**src/rtl/regfile_write_arbiter.sv**
```systemverilog
// Merges WB writeback, EPC save and UART receive onto one register-file port.
// Define UART_WORD_ASSEMBLE_EN to pack four UART bytes into one 32-bit write.
module regfile_write_arbiter #(
    parameter logic [4:0]  UART_REG0    = 5'd4,
    parameter logic [4:0]  UART_REG1    = 5'd5,
    parameter logic [4:0]  EPC_REG      = 5'd26,
    parameter int unsigned STARVE_LIMIT = 8
) (
    input  logic        clk,
    input  logic        reset,
    input  logic        wb_reg_write,
    input  logic [4:0]  wb_write_register,
    input  logic [31:0] wb_write_data,
    input  logic        exc_valid,
    input  logic [31:0] exc_epc,
    output logic        exc_ready,
    input  logic        uart_signal,
    input  logic        uart_flag,
    input  logic [7:0]  uart_rx_data,
    output logic        rf_we,
    output logic [4:0]  rf_waddr,
    output logic [31:0] rf_wdata,
    output logic [1:0]  grant_src,
    output logic        starve_stall,
    output logic        uart_overflow
);
    localparam logic [7:0] LIMIT = 8'(STARVE_LIMIT);

    logic             exc_pending_q, exc_pending_d;
    logic [31:0]      exc_data_q, exc_data_d;
    logic [1:0]       fcnt_q, fcnt_d, fcnt_pop;
    logic [1:0][4:0]  faddr_q, faddr_d;
    logic [1:0][31:0] fdata_q, fdata_d;
    logic [7:0]       starve_q, starve_d;
    logic             stall_q, stall_d;
    logic             ovf_q, ovf_d;

    logic        wb_gnt, exc_gnt, uart_gnt, buf_gnt, buffered;
    logic        push_req, push_ok;
    logic [4:0]  push_addr;
    logic [31:0] push_data;

    assign wb_gnt    = wb_reg_write && (wb_write_register != 5'd0);
    assign exc_gnt   = !wb_gnt && exc_pending_q;
    assign uart_gnt  = !wb_gnt && !exc_pending_q && (fcnt_q != 2'd0);
    assign buf_gnt   = exc_gnt || uart_gnt;
    assign buffered  = exc_pending_q || (fcnt_q != 2'd0);
    assign push_addr = uart_flag ? UART_REG1 : UART_REG0;

    assign exc_ready     = ~exc_pending_q;
    assign starve_stall  = stall_q;
    assign uart_overflow = ovf_q;

    always_comb begin
        rf_we     = 1'b0;
        rf_waddr  = 5'd0;
        rf_wdata  = 32'd0;
        grant_src = 2'b00;
        if (!reset) begin
            if (wb_gnt) begin
                rf_we     = 1'b1;
                rf_waddr  = wb_write_register;
                rf_wdata  = wb_write_data;
                grant_src = 2'b01;
            end else if (exc_gnt) begin
                rf_we     = 1'b1;
                rf_waddr  = EPC_REG;
                rf_wdata  = exc_data_q;
                grant_src = 2'b10;
            end else if (uart_gnt) begin
                rf_we     = 1'b1;
                rf_waddr  = faddr_q[0];
                rf_wdata  = fdata_q[0];
                grant_src = 2'b11;
            end
        end
    end

`ifdef UART_WORD_ASSEMBLE_EN
    logic [31:0] acc_q, acc_d;
    logic [1:0]  bcnt_q, bcnt_d;
    logic        flag_q, flag_d;

    // Bytes shift in from the top so the first byte ends up in [7:0].
    always_comb begin
        acc_d     = acc_q;
        bcnt_d    = bcnt_q;
        flag_d    = flag_q;
        push_req  = 1'b0;
        push_data = {uart_rx_data, acc_q[31:8]};
        if (uart_signal) begin
            flag_d = uart_flag;
            if (bcnt_q != 2'd0 && uart_flag != flag_q) begin
                acc_d  = {uart_rx_data, 24'd0};
                bcnt_d = 2'd1;
            end else if (bcnt_q == 2'd3) begin
                push_req = 1'b1;
                bcnt_d   = 2'd0;
            end else begin
                acc_d  = {uart_rx_data, acc_q[31:8]};
                bcnt_d = bcnt_q + 2'd1;
            end
        end
    end

    always_ff @(posedge clk) begin
        if (reset) begin
            acc_q  <= 32'd0;
            bcnt_q <= 2'd0;
            flag_q <= 1'b0;
        end else begin
            acc_q  <= acc_d;
            bcnt_q <= bcnt_d;
            flag_q <= flag_d;
        end
    end
`else
    assign push_req  = uart_signal;
    assign push_data = {24'd0, uart_rx_data};
`endif

    always_comb begin
        exc_pending_d = exc_pending_q;
        exc_data_d    = exc_data_q;
        if (exc_gnt) exc_pending_d = 1'b0;
        if (exc_valid && exc_ready) begin
            exc_pending_d = 1'b1;
            exc_data_d    = exc_epc;
        end
    end

    // A full FIFO still takes a push when its head retires this cycle.
    assign push_ok  = push_req && (fcnt_q != 2'd2 || uart_gnt);
    assign fcnt_pop = fcnt_q - {1'b0, uart_gnt};

    always_comb begin
        faddr_d = faddr_q;
        fdata_d = fdata_q;
        if (uart_gnt) begin
            faddr_d[0] = faddr_q[1];
            fdata_d[0] = fdata_q[1];
        end
        if (push_ok) begin
            faddr_d[fcnt_pop[0]] = push_addr;
            fdata_d[fcnt_pop[0]] = push_data;
        end
        fcnt_d = fcnt_pop + {1'b0, push_ok};
        ovf_d  = ovf_q | (push_req & ~push_ok);
    end

    always_comb begin
        starve_d = starve_q;
        if (buf_gnt || !buffered) starve_d = 8'd0;
        else if (starve_q != LIMIT) starve_d = starve_q + 8'd1;
        stall_d = buf_gnt ? 1'b0 : (stall_q || starve_d == LIMIT);
    end

    always_ff @(posedge clk) begin
        if (reset) begin
            exc_pending_q <= 1'b0;
            exc_data_q    <= 32'd0;
            fcnt_q        <= 2'd0;
            faddr_q       <= '0;
            fdata_q       <= '0;
            starve_q      <= 8'd0;
            stall_q       <= 1'b0;
            ovf_q         <= 1'b0;
        end else begin
            exc_pending_q <= exc_pending_d;
            exc_data_q    <= exc_data_d;
            fcnt_q        <= fcnt_d;
            faddr_q       <= faddr_d;
            fdata_q       <= fdata_d;
            starve_q      <= starve_d;
            stall_q       <= stall_d;
            ovf_q         <= ovf_d;
        end
    end

endmodule

```
**config.mk**
```make
export PLATFORM = asap7
export DESIGN_NAME = regfile_write_arbiter
export DESIGN_NICKNAME = d
export VERILOG_FILES = /design/src/rtl/regfile_write_arbiter.sv
export SDC_FILE = /design/constraint.sdc
export NUM_CORES = 1
export LEC_CHECK = 0
export BUFFER_PORTS_ARGS = -buffer_cell BUFx2_ASAP7_75t_R
export CAP_MARGIN = 5
export CORE_MARGIN = 0.75
export CORE_UTILIZATION = 30
export CORNER = BC
export CTS_CLUSTER_SIZE = 12
export DETAILED_ROUTE_END_ITERATION = 16
export PLACE_DENSITY_LB_ADDON = 0.12
export SLEW_MARGIN = 20
export SYNTH_ARGS = -nofsm -noshare
export SYNTH_HDL_FRONTEND = slang
export SYNTH_SLANG_ARGS = --single-unit
export TNS_END_PERCENT = 5
```
**constraint.sdc**
```tcl
# times in ps, capacitances in fF
create_clock -name clk -period 200 [get_ports clk]
set_clock_uncertainty 20 [all_clocks]
set_input_delay 30 -clock clk [delete_from_list [all_inputs] [get_ports clk]]
set_output_delay 30 -clock clk [all_outputs]
set_load 10 [all_outputs]
```
==> results of run 1 <==
==> flip-flops by register name (all words and copies together) (netlist names) <==
signal and flops:
fdata_q 40, exc_data_q 32, starve_q 8, faddr_q 7, fcnt_q 2, exc_pending_q 1
starve_stall 1, uart_overflow 1
==> tightest hold or removal path: stages <==
cell and delay, ps:
BUFx2_ASAP7_75t_R 10, BUFx2_ASAP7_75t_R 12, BUFx2_ASAP7_75t_R 12, OA211x2_ASAP7_75t_R 21
==> routing by layer <==
layer / up-vias / routed length, µm / global-route usage
M1: 2128 / - / -
M2: 2904 / 720 / 0.1843
M3: 258 / 804 / 0.1554
M4: 76 / 105 / 0.01972
M5: 0 / 65 / 0.02959
M6: 0 / 0 / 0
M7: - / 0 / 0
==> kinds of logic after synthesis <==
group                  count (synthesis)  share of synthesized area
XOR/XNOR                               4                   0.009982
buffers and inverters                 85                    0.08190
flip-flops                            92                     0.4174
AO/OA/AOI/OAI                        118                     0.2489
AND/OR/NAND/NOR                      166                     0.2418
==> synthesized netlist by cell type (all sizes together) (2+ instances only) <==
master	count	area, µm²
NOR2	62	5.424
XNOR2	3	0.4811
AND3	10	0.8748
OAI21	2	0.2333
AOI211	11	1.925
AO21	6	0.5249
OA21	12	1.225
OR4	5	0.5103
NAND2	42	3.732
OR3	5	0.4374
INV	43	1.881
AOI21	5	0.5832
OR5	2	0.2333
AO22	3	0.3937
NAND3	10	1.604
OA222	32	5.599
AND4	3	0.3062
DFFHQN	92	26.83
OA211	45	5.249
BUF	42	3.383
AND2	26	2.333
==> layout by cell type (no fill, tap or decap), drive strengths merged <==
cell type | netlist | layout
NAND2 | 42 | 42
OR3 | 5 | 5
OA21 | 12 | 12
DFFHQN | 92 | 92
XNOR2 | 3 | 3
OR2 | 1 | 1
XOR2 | 1 | 1
AO32 | 1 | 1
OA211 | 45 | 45
AOI211 | 11 | 11
NOR2 | 62 | 62
AO221 | 1 | 1
AO22 | 3 | 3
INV | 43 | 44
AO21 | 6 | 6
BUF | 42 | 291
AND2 | 26 | 26
AND3 | 10 | 10
OR5 | 2 | 2
NAND3 | 10 | 10
OAI21 | 2 | 2
OR4 | 5 | 5
AOI21 | 5 | 5
AND4 | 3 | 3
OA222 | 32 | 32
==> stage by stage <==
step | utilization | std cells | hold WS [ps] | setup slack, ps
after global routing | 0.4481 | 821 | 0.05709 | -72.87
after detailed placement | 0.3860 | 706 | 16.26 | -55.95
after CTS | 0.4433 | 813 | 0.2288 | -68.02
after floorplan | - | 465 | 14.89 | -36.39
final | 0.4481 | 821 | 3.032 | -63.71
after global placement | 0.3860 | 706 | 16.05 | -53.33
==> cell type report <==
type | count | area (µm²)
Clock buffer | 14 | 2.012
Clock inverter | 1 | 0.1021
Fill cell | 1041 | 115.1
Inverter | 43 | 1.910
Multi-Input combinational cell | 288 | 34.16
Sequential cell | 92 | 26.86
Tap cell | 106 | 3.091
Timing Repair Buffer | 277 | 25.37
==> what timing repair did <==
| item | 4_1_cts | 5_1_grt |
|---|---|---|
| gates resized for setup | 128 | 12 |
| setup buffers | 5 | 0 |
| setup endpoints to repair | 80 | 94 |
| pin swaps | 21 | 4 |
| gates cloned | 3 | 0 |
| hold endpoints to repair | 54 | 12 |
| hold buffers | 84 | 8 |
==> power groups by stage <==
stage               Combinational, µW  Clock, µW  Sequential, µW
finish                            510        505             763
global route                      530        536             765
detailed placement                425          0             791
CTS                               502        517             764
global placement                  424          0             792
floorplan                         317          0             789
==> worst min-delay path by stage <==
stage                                  to  slack [ps]  cells after the start
6_report       exc_data_q[2]$_SDFFE_PP0P_           3                      4
5_1_grt          fdata_q[38]$_SDFFE_PP0P_        0.06                      4
3_5_place_dp      faddr_q[7]$_SDFFE_PP0P_          16                      1
2_1_floorplan     faddr_q[7]$_SDFFE_PP0P_          15                      1
3_3_place_gp      faddr_q[7]$_SDFFE_PP0P_          16                      1
4_1_cts             fdata_q[0]$_SDFF_PP0_         0.2                      4
==> impl_metrics.yaml, run 1 <==
run_status:
  run_status: "finished, violations left"
  failing_checks: "setup timing"
yosys:
  ys_seq_elements: 92
  ys_types: 30
  yosysWarningCount: 1
  sequential_share_of_the_synthesized_area: 0.4174
  synth.cell_area_um2: 64.27
  post_synth.cell_area_avg_um2: 0.1382
  synthCells: 465
  share_of_synthesized_registers_carrying_an_async_set_or_reset: 0
  syn_nets: 548
  synth_ff_type: "DFFHQNx1_ASAP7_75t_R"
place:
  numPortBuffers: 125
  place_area_um2: 80.54
  place.gp.congestion: 0.5618
  dp_hpwl_mm: 1.173
clocking:
  cts_root_buffer: "BUFx4_ASAP7_75t_R"
  clock_sinks: 92
  clk_pin_slew_worst_paths_ps: 21
  worstSkewPairLatency_ps: 48
  max-clock-path-buffers: 2
  cts_max_level: 3
  cts_tree: "built"
  number_of_buffers_added_by_the_clock_tree_synthesis_step: 9
min_path:
  holdCritStartpoint: "exc_epc[2]"
  hold_path_class: "in -> reg"
setup_path:
  critical_path.endpoint_type: "output port"
  worst_path_most_repeated_cell: "BUFx6f_ASAP7_75t_R"
  timing.reg2reg.setup_slack_ps: -35
  worstSetupStartpointType: "flop"
  worstPathRequired_ps: 150
  critical_path_class: "reg -> out"
  timing.critical_path.to: "rf_wdata[19]"
  critical_path.reg2reg.endpoint: "fdata_q[27]$_SDFF_PP0_"
  critical_path_peak_fanout: 14
  critical_path.n_buffers_inverters: 3
  timing.critical_path.slowest_stage_cell: "DFFHQNx2_ASAP7_75t_R"
  cp_slowest_stage_delay_ps: 49
  worstSetupStartpoint: "exc_pending_q$_SDFFE_PP0P_"
  critical_path_arrival_ps: 214
  path_cells: "BUFx3 -> AO21x2 -> BUFx6f -> OA222x2 -> NOR2x2 -> BUFx6f"
  r2r_cells: 9
  worstReg2RegStart: "fcnt_q[0]$_SDFF_PP0_"
  critical_path_cell_count: 6
  path_delay_family: "buffers and inverters"
final_layout:
  drive_gt1_frac: 0.6322
  layout.nets: 794
  design_area_um2: 93.50
  flow.area_growth_from_synthesis_pct: 45.48
  num_antenna_cells: 0
die:
  starting_density_of_the_core: 0.3080
  pin_count: 126
  fp.dieH_um: 16.14
  coreArea_um2: 208.6
  die_area_um2: 260.4
  std_cell_rows: 53
  die-width_um: 16.14
global_routing:
  first_global_vias: 5247
  grt_usage: 0.07980
  total_gr_overflow: 0
  grt_start_max_net_pins: 33
  first_pass_grt_wire_length_mm: 2.651
detailed_routing:
  number_of_remaining_drc_errors: 0
  routed_wire_length_per_instance_um: 2.066
  detail_route.iter0.violations: 94
  post_drt_via_cell_ratio: 6.536
  postRouteWirelength_mm: 1.696
  drt-pass1-iter-count: 4
  route.vias.total: 5366
  detail-route-antenna-nets: 0
flow_run:
  timing.max_cap.violations: 0
timing:
  tns_ps: -3548
  final.setup.worst_slack_ps: -63.71
  rsz0062_at_grt: "true"
  relSlewSlack: 0.8106
  tightest_slew_ps: 60.61
  post-route-min-period_ps: 263.7
  period_share: 1.319
  timing.fmax_ghz: 3.792
  finalMaxSlewViolations: 0
  finalSetupViolations: 86
  hold_viol: 0
pwr:
  ir_drop_mv: 5.051
  power.static_leakage_uw: 0.06004
  powerDensity_mw_per_mm2: 19020
  combPwrFrac: 0.287
  seq_power_share: 0.429
  clock_power_share: 0.284
  switching_power_uw: 518.3
  power_switching_share: 0.2915
  cell_internal_power_uw: 1260
  finalPower_uw: 1778
No activity file was read; power rests on OpenSTA's default activity.
==> inputs of run 2 (changes only) <==
--- a/config.mk
+++ b/config.mk
@@ -13,7 +13,7 @@
 export CTS_CLUSTER_SIZE = 12
 export DETAILED_ROUTE_END_ITERATION = 16
 export PLACE_DENSITY_LB_ADDON = 0.12
-export SLEW_MARGIN = 20
+export RECOVER_POWER = 50
 export SYNTH_ARGS = -nofsm -noshare
 export SYNTH_HDL_FRONTEND = slang
 export SYNTH_SLANG_ARGS = --single-unit
==> run 2 against run 1 <==
  * The run still ends with setup timing unresolved
  * Utilization decreased by 0.098 points
  * Non-clock buffer count unchanged
  * Sequential share of layout area increased by 0.063 points
  * Register-to-register slack about the same
  * Die area unchanged
  * Combinational power about the same
  * Cell count unchanged
  * Power about the same
  * Routed wire length about the same
==> impl_metrics.yaml, run 2 (synthesized netlist as in run 1, its figures left out) <==
die:
  pin_count: 126
  die-width_um: 16.14
  die_area_um2: 260.4
  fp.dieH_um: 16.14
  coreArea_um2: 208.6
  std_cell_rows: 53
  starting_density_of_the_core: 0.3080
setup_path:
  critical_path_peak_fanout: 14
  critical_path.reg2reg.endpoint: "fdata_q[27]$_SDFF_PP0_"
  worstReg2RegStart: "fcnt_q[0]$_SDFF_PP0_"
  worstPathRequired_ps: 150
  critical_path_arrival_ps: 214
  timing.reg2reg.setup_slack_ps: -35
  timing.critical_path.slowest_stage_cell: "DFFHQNx2_ASAP7_75t_R"
  path_cells: "BUFx3 -> AO21x2 -> BUFx6f -> OA222x2 -> NOR2x2 -> BUFx6f"
  worstSetupStartpointType: "flop"
  r2r_cells: 9
  worst_path_most_repeated_cell: "BUFx6f_ASAP7_75t_R"
  cp_slowest_stage_delay_ps: 49
  critical_path.endpoint_type: "output port"
  critical_path_class: "reg -> out"
pwr:
  cell_internal_power_uw: 1259
  switching_power_uw: 518.0
  combPwrFrac: 0.286
  power.static_leakage_uw: 0.05977
  power_switching_share: 0.2916
  clock_power_share: 0.285
  finalPower_uw: 1777
  seq_power_share: 0.430
  ir_drop_mv: 5.052
  powerDensity_mw_per_mm2: 19040
final_layout:
  layout.nets: 794
  fillerInstances: 1044
  drive_gt1_frac: 0.6308
  flow.area_growth_from_synthesis_pct: 45.17
  layout.cells.most_common_list: "BUFx2_ASAP7_75t_R (179), DFFHQNx1_ASAP7_75t_R (90), BUFx6f_ASAP7_75t_R (57)"
  mostFrequentLayoutCell: "BUFx2_ASAP7_75t_R"
  num_antenna_cells: 0
  largest_reg_flops: 40
  regMostFlops: "fdata_q"
  largest_registers: "fdata_q: 40 flops, exc_data_q: 32 flops, starve_q: 8 flops"
clocking:
  clk_pin_slew_worst_paths_ps: 21
  cts_root_buffer: "BUFx4_ASAP7_75t_R"
  worstSkewPairLatency_ps: 49
  cts_max_level: 3
  clock_sinks: 92
  cts_tree: "built"
  number_of_buffers_added_by_the_clock_tree_synthesis_step: 9
  max-clock-path-buffers: 2
timing:
  final.setup.worst_slack_ps: -64.17
  tightest_slew_ps: 66.79
  finalSetupViolations: 86
  finalMaxSlewViolations: 0
  timing.fmax_ghz: 3.785
  post-route-min-period_ps: 264.2
  hold_viol: 0
  rsz0062_at_grt: "true"
  period_share: 1.321
  relSlewSlack: 0.7913
detailed_routing:
  drt-pass1-iter-count: 4
  m4_wirelength_um: 108
  post_drt_via_cell_ratio: 6.503
  route.vias.total: 5339
  routed_wire_length_per_instance_um: 2.065
  m3WireLength_um: 803
  wirelength_m2_um: 718
  detail-route-antenna-nets: 0
  postRouteWirelength_mm: 1.695
  number_of_remaining_drc_errors: 0
  detail_route.iter0.violations: 106
place:
  dpl_worst_slack_ps: -55.95
  place.gp.congestion: 0.5618
  dp_hpwl_mm: 1.173
  numPortBuffers: 125
run_status:
  run_status: "finished, violations left"
  failing_checks: "setup timing"
global_routing:
  first_pass_grt_wire_length_mm: 2.651
  grt_usage: 0.07980
  grt_start_max_net_pins: 33
  first_global_vias: 5247
  total_gr_overflow: 0
min_path:
  hold_path_class: "in -> reg"
  holdCritStartpoint: "exc_epc[2]"
  hold-path-endpoint: "exc_data_q[2]$_SDFFE_PP0P_"
  timing.hold.worst_path_depth: 4
flow_run:
  timing.max_cap.violations: 0
-- run 2: worst max-delay path, delay by kind of cell, from the launching register on --
family          cells  cell delay, ps
compound gates      2              51
buf+inv             3              53
flops               1              49
simple gates        1               8
-- run 2: power by group through the flow --
stage / logic, µW / registers, µW / clock network [µW]
2_1_floorplan: 317 / 789 / 0
3_3_place_gp: 424 / 792 / 0
3_5_place_dp: 425 / 791 / 0
4_1_cts: 502 / 764 / 517
5_1_grt: 528 / 765 / 536
6_report: 508 / 763 / 506
-- run 2: repair_timing --
action                                 4_1_cts  5_1_grt
setup endpoints to repair                   80       94
hold buffers                                84        8
pin swaps                                   21        4
resized for setup                          128       12
setup buffers                                5        0
gates cloned                                 3        0
endpoints found under the hold margin       54       12
-- run 2: metrics by stage --
stage	std cells	TNS [ps]	hold slack (ps)	area [µm²]	utilization
CTS	813	-3638	0.2288	92.48	0.4433
global route	821	-4141	0.05709	93.30	0.4472
global placement	706	-4281	16.05	80.54	0.3860
detailed placement	706	-4455	16.26	80.54	0.3860
floorplan	465	-2783	14.89	66.44	-
finish	821	-3559	2.979	93.30	0.4472
-- run 2: area by class of cell --
class / count / area (µm²) / area share
Sequential cell: 92 / 26.86 / 0.2879
Tap cell: 106 / 3.091 / 0.03313
Multi-Input combinational cell: 288 / 34.10 / 0.3655
Clock inverter: 1 / 0.1021 / 0.001094
Timing Repair Buffer: 277 / 25.22 / 0.2704
Clock buffer: 14 / 2.012 / 0.02157
Inverter: 43 / 1.910 / 0.02047
-- run 2: per-layer routing --
layer  share of wire  global-route usage  up-vias
M7                 0                   0        -
M6                 0                   0        0
M5             0.038             0.02959        0
M4             0.064             0.01972       76
M3              0.47              0.1554      252
M2              0.42              0.1843     2883
M1                 -                   -     2128
-- run 2: worst max-delay path by stage --
stage	startpoint	slack, ps	to	cells past startpoint
after floorplan	exc_pending_q$_SDFFE_PP0P_	-36	rf_wdata[10]	7
after global placement	wb_write_register[4]	-53	fdata_q[9]$_SDFF_PP0_	9
after detailed placement	wb_write_register[0]	-56	fdata_q[13]$_SDFF_PP0_	9
after CTS	exc_pending_q$_SDFFE_PP0P_	-68	rf_wdata[5]	6
after global routing	exc_pending_q$_SDFFE_PP0P_	-73	rf_wdata[0]	6
final	exc_pending_q$_SDFFE_PP0P_	-64	rf_wdata[19]	6
==> inputs of run 3 (changes only) <==
--- a/config.mk
+++ b/config.mk
@@ -5,13 +5,13 @@
 export SDC_FILE = /design/constraint.sdc
 export NUM_CORES = 1
 export LEC_CHECK = 0
-export BUFFER_PORTS_ARGS = -buffer_cell BUFx2_ASAP7_75t_R
 export CAP_MARGIN = 5
 export CORE_MARGIN = 0.75
 export CORE_UTILIZATION = 30
 export CORNER = BC
 export CTS_CLUSTER_SIZE = 12
 export DETAILED_ROUTE_END_ITERATION = 16
+export DONT_BUFFER_PORTS = 1
 export PLACE_DENSITY_LB_ADDON = 0.12
 export RECOVER_POWER = 50
 export SYNTH_ARGS = -nofsm -noshare
==> constraint.sdc (replaced) <==
# times in ps, capacitances in fF
create_clock -name clk -period 300 [get_ports clk]
set_clock_uncertainty 20 [all_clocks]
set_input_delay 45 -clock clk [delete_from_list [all_inputs] [get_ports clk]]
set_output_delay 45 -clock clk [all_outputs]
set_load 10 [all_outputs]
==> run 3 against run 2 <==
  * The flow now finishes without violations
  * Clock power down 47%
  * Via count is 11% lower
  * Register-to-register slack better by 64 ps
  * Flip-flop and latch count unchanged
  * Power down 41%
  * Hold slack gained 0.74 ps
  * Critical endpoint is now rf_wdata[29]
  * Largest power group unchanged
==> impl_metrics.yaml, run 3 (synthesized netlist as in run 1, its figures left out) <==
place:
  numPortBuffers: 0
  dp_hpwl_mm: 1.058
  place.gp.congestion: 0.5605
clocking:
  worstSkewPairLatency_ps: 49
  clk_pin_slew_worst_paths_ps: 20
  clock_sinks: 92
  cts_max_level: 3
  max-clock-path-buffers: 2
  cts_root_buffer: "BUFx4_ASAP7_75t_R"
  cts_tree: "built"
  number_of_buffers_added_by_the_clock_tree_synthesis_step: 9
detailed_routing:
  highest-signal-layer: "M5"
  detail_route.iter0.violations: 79
  wirelength_m2_um: 682
  postRouteWirelength_mm: 1.596
  number_of_remaining_drc_errors: 0
  m4_wirelength_um: 120
  detail-route-antenna-nets: 0
  routed_wire_length_per_instance_um: 2.323
  post_drt_via_cell_ratio: 6.904
  m3WireLength_um: 714
  drt-pass1-iter-count: 3
  route.vias.total: 4743
setup_path:
  critical_path.reg2reg.endpoint: "exc_data_q[19]$_SDFFE_PP0P_"
  critical_path.endpoint_type: "output port"
  timing.reg2reg.setup_slack_ps: 29
  r2r_cells: 6
  worstReg2RegStart: "exc_pending_q$_SDFFE_PP0P_"
  critical_path_peak_fanout: 32
  worstSetupStartpoint: "exc_pending_q$_SDFFE_PP0P_"
  timing.critical_path.to: "rf_wdata[29]"
  critical_path_arrival_ps: 226
  worstPathRequired_ps: 235
  worstSetupStartpointType: "flop"
  critical_path_class: "reg -> out"
timing:
  relSlewSlack: 0.5574
  tightest_slew_ps: 141.6
  hold_viol: 0
  finalMaxSlewViolations: 0
  period_share: 0.9695
  finalSetupViolations: 0
  post-route-min-period_ps: 290.8
  tns_ps: 0
  timing.fmax_ghz: 3.438
  rsz0062_at_grt: "false"
final_layout:
  largest_registers: "fdata_q: 40 flops, exc_data_q: 32 flops, starve_q: 8 flops"
  layout.nets: 660
  fillerInstances: 1031
  num_antenna_cells: 0
  flow.area_growth_from_synthesis_pct: 22.93
  layout.cells.most_common_list: "BUFx2_ASAP7_75t_R (95), DFFHQNx1_ASAP7_75t_R (89), NOR2x1_ASAP7_75t_R (62)"
  drive_gt1_frac: 0.4888
  mostFrequentLayoutCell: "BUFx2_ASAP7_75t_R"
  regMostFlops: "fdata_q"
  largest_reg_flops: 40
pwr:
  power_switching_share: 0.3050
  cell_internal_power_uw: 724.1
  switching_power_uw: 317.8
  seq_power_share: 0.489
  finalPower_uw: 1042
  ir_drop_mv: 2.968
  combPwrFrac: 0.255
  powerDensity_mw_per_mm2: 13190
  clock_power_share: 0.255
  power.static_leakage_uw: 0.04758
die:
  fp.dieH_um: 16.14
  coreArea_um2: 208.6
  die_area_um2: 260.4
  std_cell_rows: 53
  starting_density_of_the_core: 0.3080
  pin_count: 126
  die-width_um: 16.14
global_routing:
  total_gr_overflow: 0
  grt_start_max_net_pins: 55
  grt_usage: 0.07378
  first_pass_grt_wire_length_mm: 2.428
  first_global_vias: 4736
min_path:
  hold_path_class: "in -> reg"
flow_run:
  timing.max_cap.violations: 0
run_status:
  run_status: "finished, final reports clean"
## run 3: cell types whose count changed in the layout (fill, tap and decap cells not counted), moves of 3 or more
cell,delta
BUFx2_ASAP7_75t_R,-84
BUFx3_ASAP7_75t_R,-30
BUFx4f_ASAP7_75t_R,-3
BUFx6f_ASAP7_75t_R,-17
INVx3_ASAP7_75t_R,+3
NOR2x1_ASAP7_75t_R,+29
NOR2x2_ASAP7_75t_R,-29
## run 3: final cells by class
class / instances / area, µm² / share of cell area
Clock buffer: 11 / 1.225 / 0.01550
Sequential cell: 92 / 26.87 / 0.3401
Timing Repair Buffer: 143 / 13.50 / 0.1709
Inverter: 43 / 1.895 / 0.02399
Multi-Input combinational cell: 288 / 32.13 / 0.4067
Clock inverter: 4 / 0.2916 / 0.003691
Tap cell: 106 / 3.091 / 0.03912
## run 3: power groups by stage
stage | sequential [µW] | combinational, µW | clock [µW]
finish | 510 | 266 | 266
global route | 511 | 277 | 285
CTS | 510 | 265 | 273
detailed placement | 530 | 229 | 0
global placement | 530 | 228 | 0
floorplan | 526 | 197 | 0
## run 3: critical path, stage by stage (launching register included)
cell	delay, ps
DFFHQNx2_ASAP7_75t_R	47
BUFx2_ASAP7_75t_R	22
AO21x1_ASAP7_75t_R	20
BUFx6f_ASAP7_75t_R	20
OA222x2_ASAP7_75t_R	31
NOR2x1_ASAP7_75t_R	10
BUFx6f_ASAP7_75t_R	19
## run 3: what timing repair did
action | 4_1_cts | 5_1_grt
setup buffers | 2 | 2
cloned | 0 | 1
endpoints found under the hold margin | 62 | 0
endpoints found under the setup margin | 32 | 32
resized for setup | 6 | 7
hold buffers | 86 | 0
## run 3: through the flow
step,util,setup slack [ps],area (µm²),hold WS (ps),std cells
after floorplan,-,4.857,64.27,14.89,465
after global placement,0.3396,28.86,70.86,15.95,581
after detailed placement,0.3396,28.29,70.86,16.12,581
after CTS,0.3783,1.401,78.92,0.2544,684
after global routing,0.3787,3.213,79.01,0.5801,687
final,0.3787,9.160,79.01,3.724,687
## run 3: metal layers
layer / up-vias / GRT usage
M1: 1860 / -
M7: - / 0
M3: 269 / 0.1366
M4: 78 / 0.02273
M5: 0 / 0.03069
M2: 2536 / 0.1718
M6: 0 / 0
## run 3: worst min path at each step
stage                                  startpoint                       to  slack (ps)  cells past startpoint
final                                   uart_flag    faddr_q[0]$_SDFF_PP0_           4                      3
after global routing              uart_rx_data[4]    fdata_q[4]$_SDFF_PP0_         0.6                      3
after detailed placement   fdata_q[30]$_SDFF_PP0_   fdata_q[30]$_SDFF_PP0_          16                      1
after CTS                            wb_reg_write  starve_stall$_SDFF_PP0_         0.3                      3
after floorplan           faddr_q[7]$_SDFFE_PP0P_  faddr_q[7]$_SDFFE_PP0P_          15                      1
after global placement    faddr_q[7]$_SDFFE_PP0P_  faddr_q[7]$_SDFFE_PP0P_          16                      1
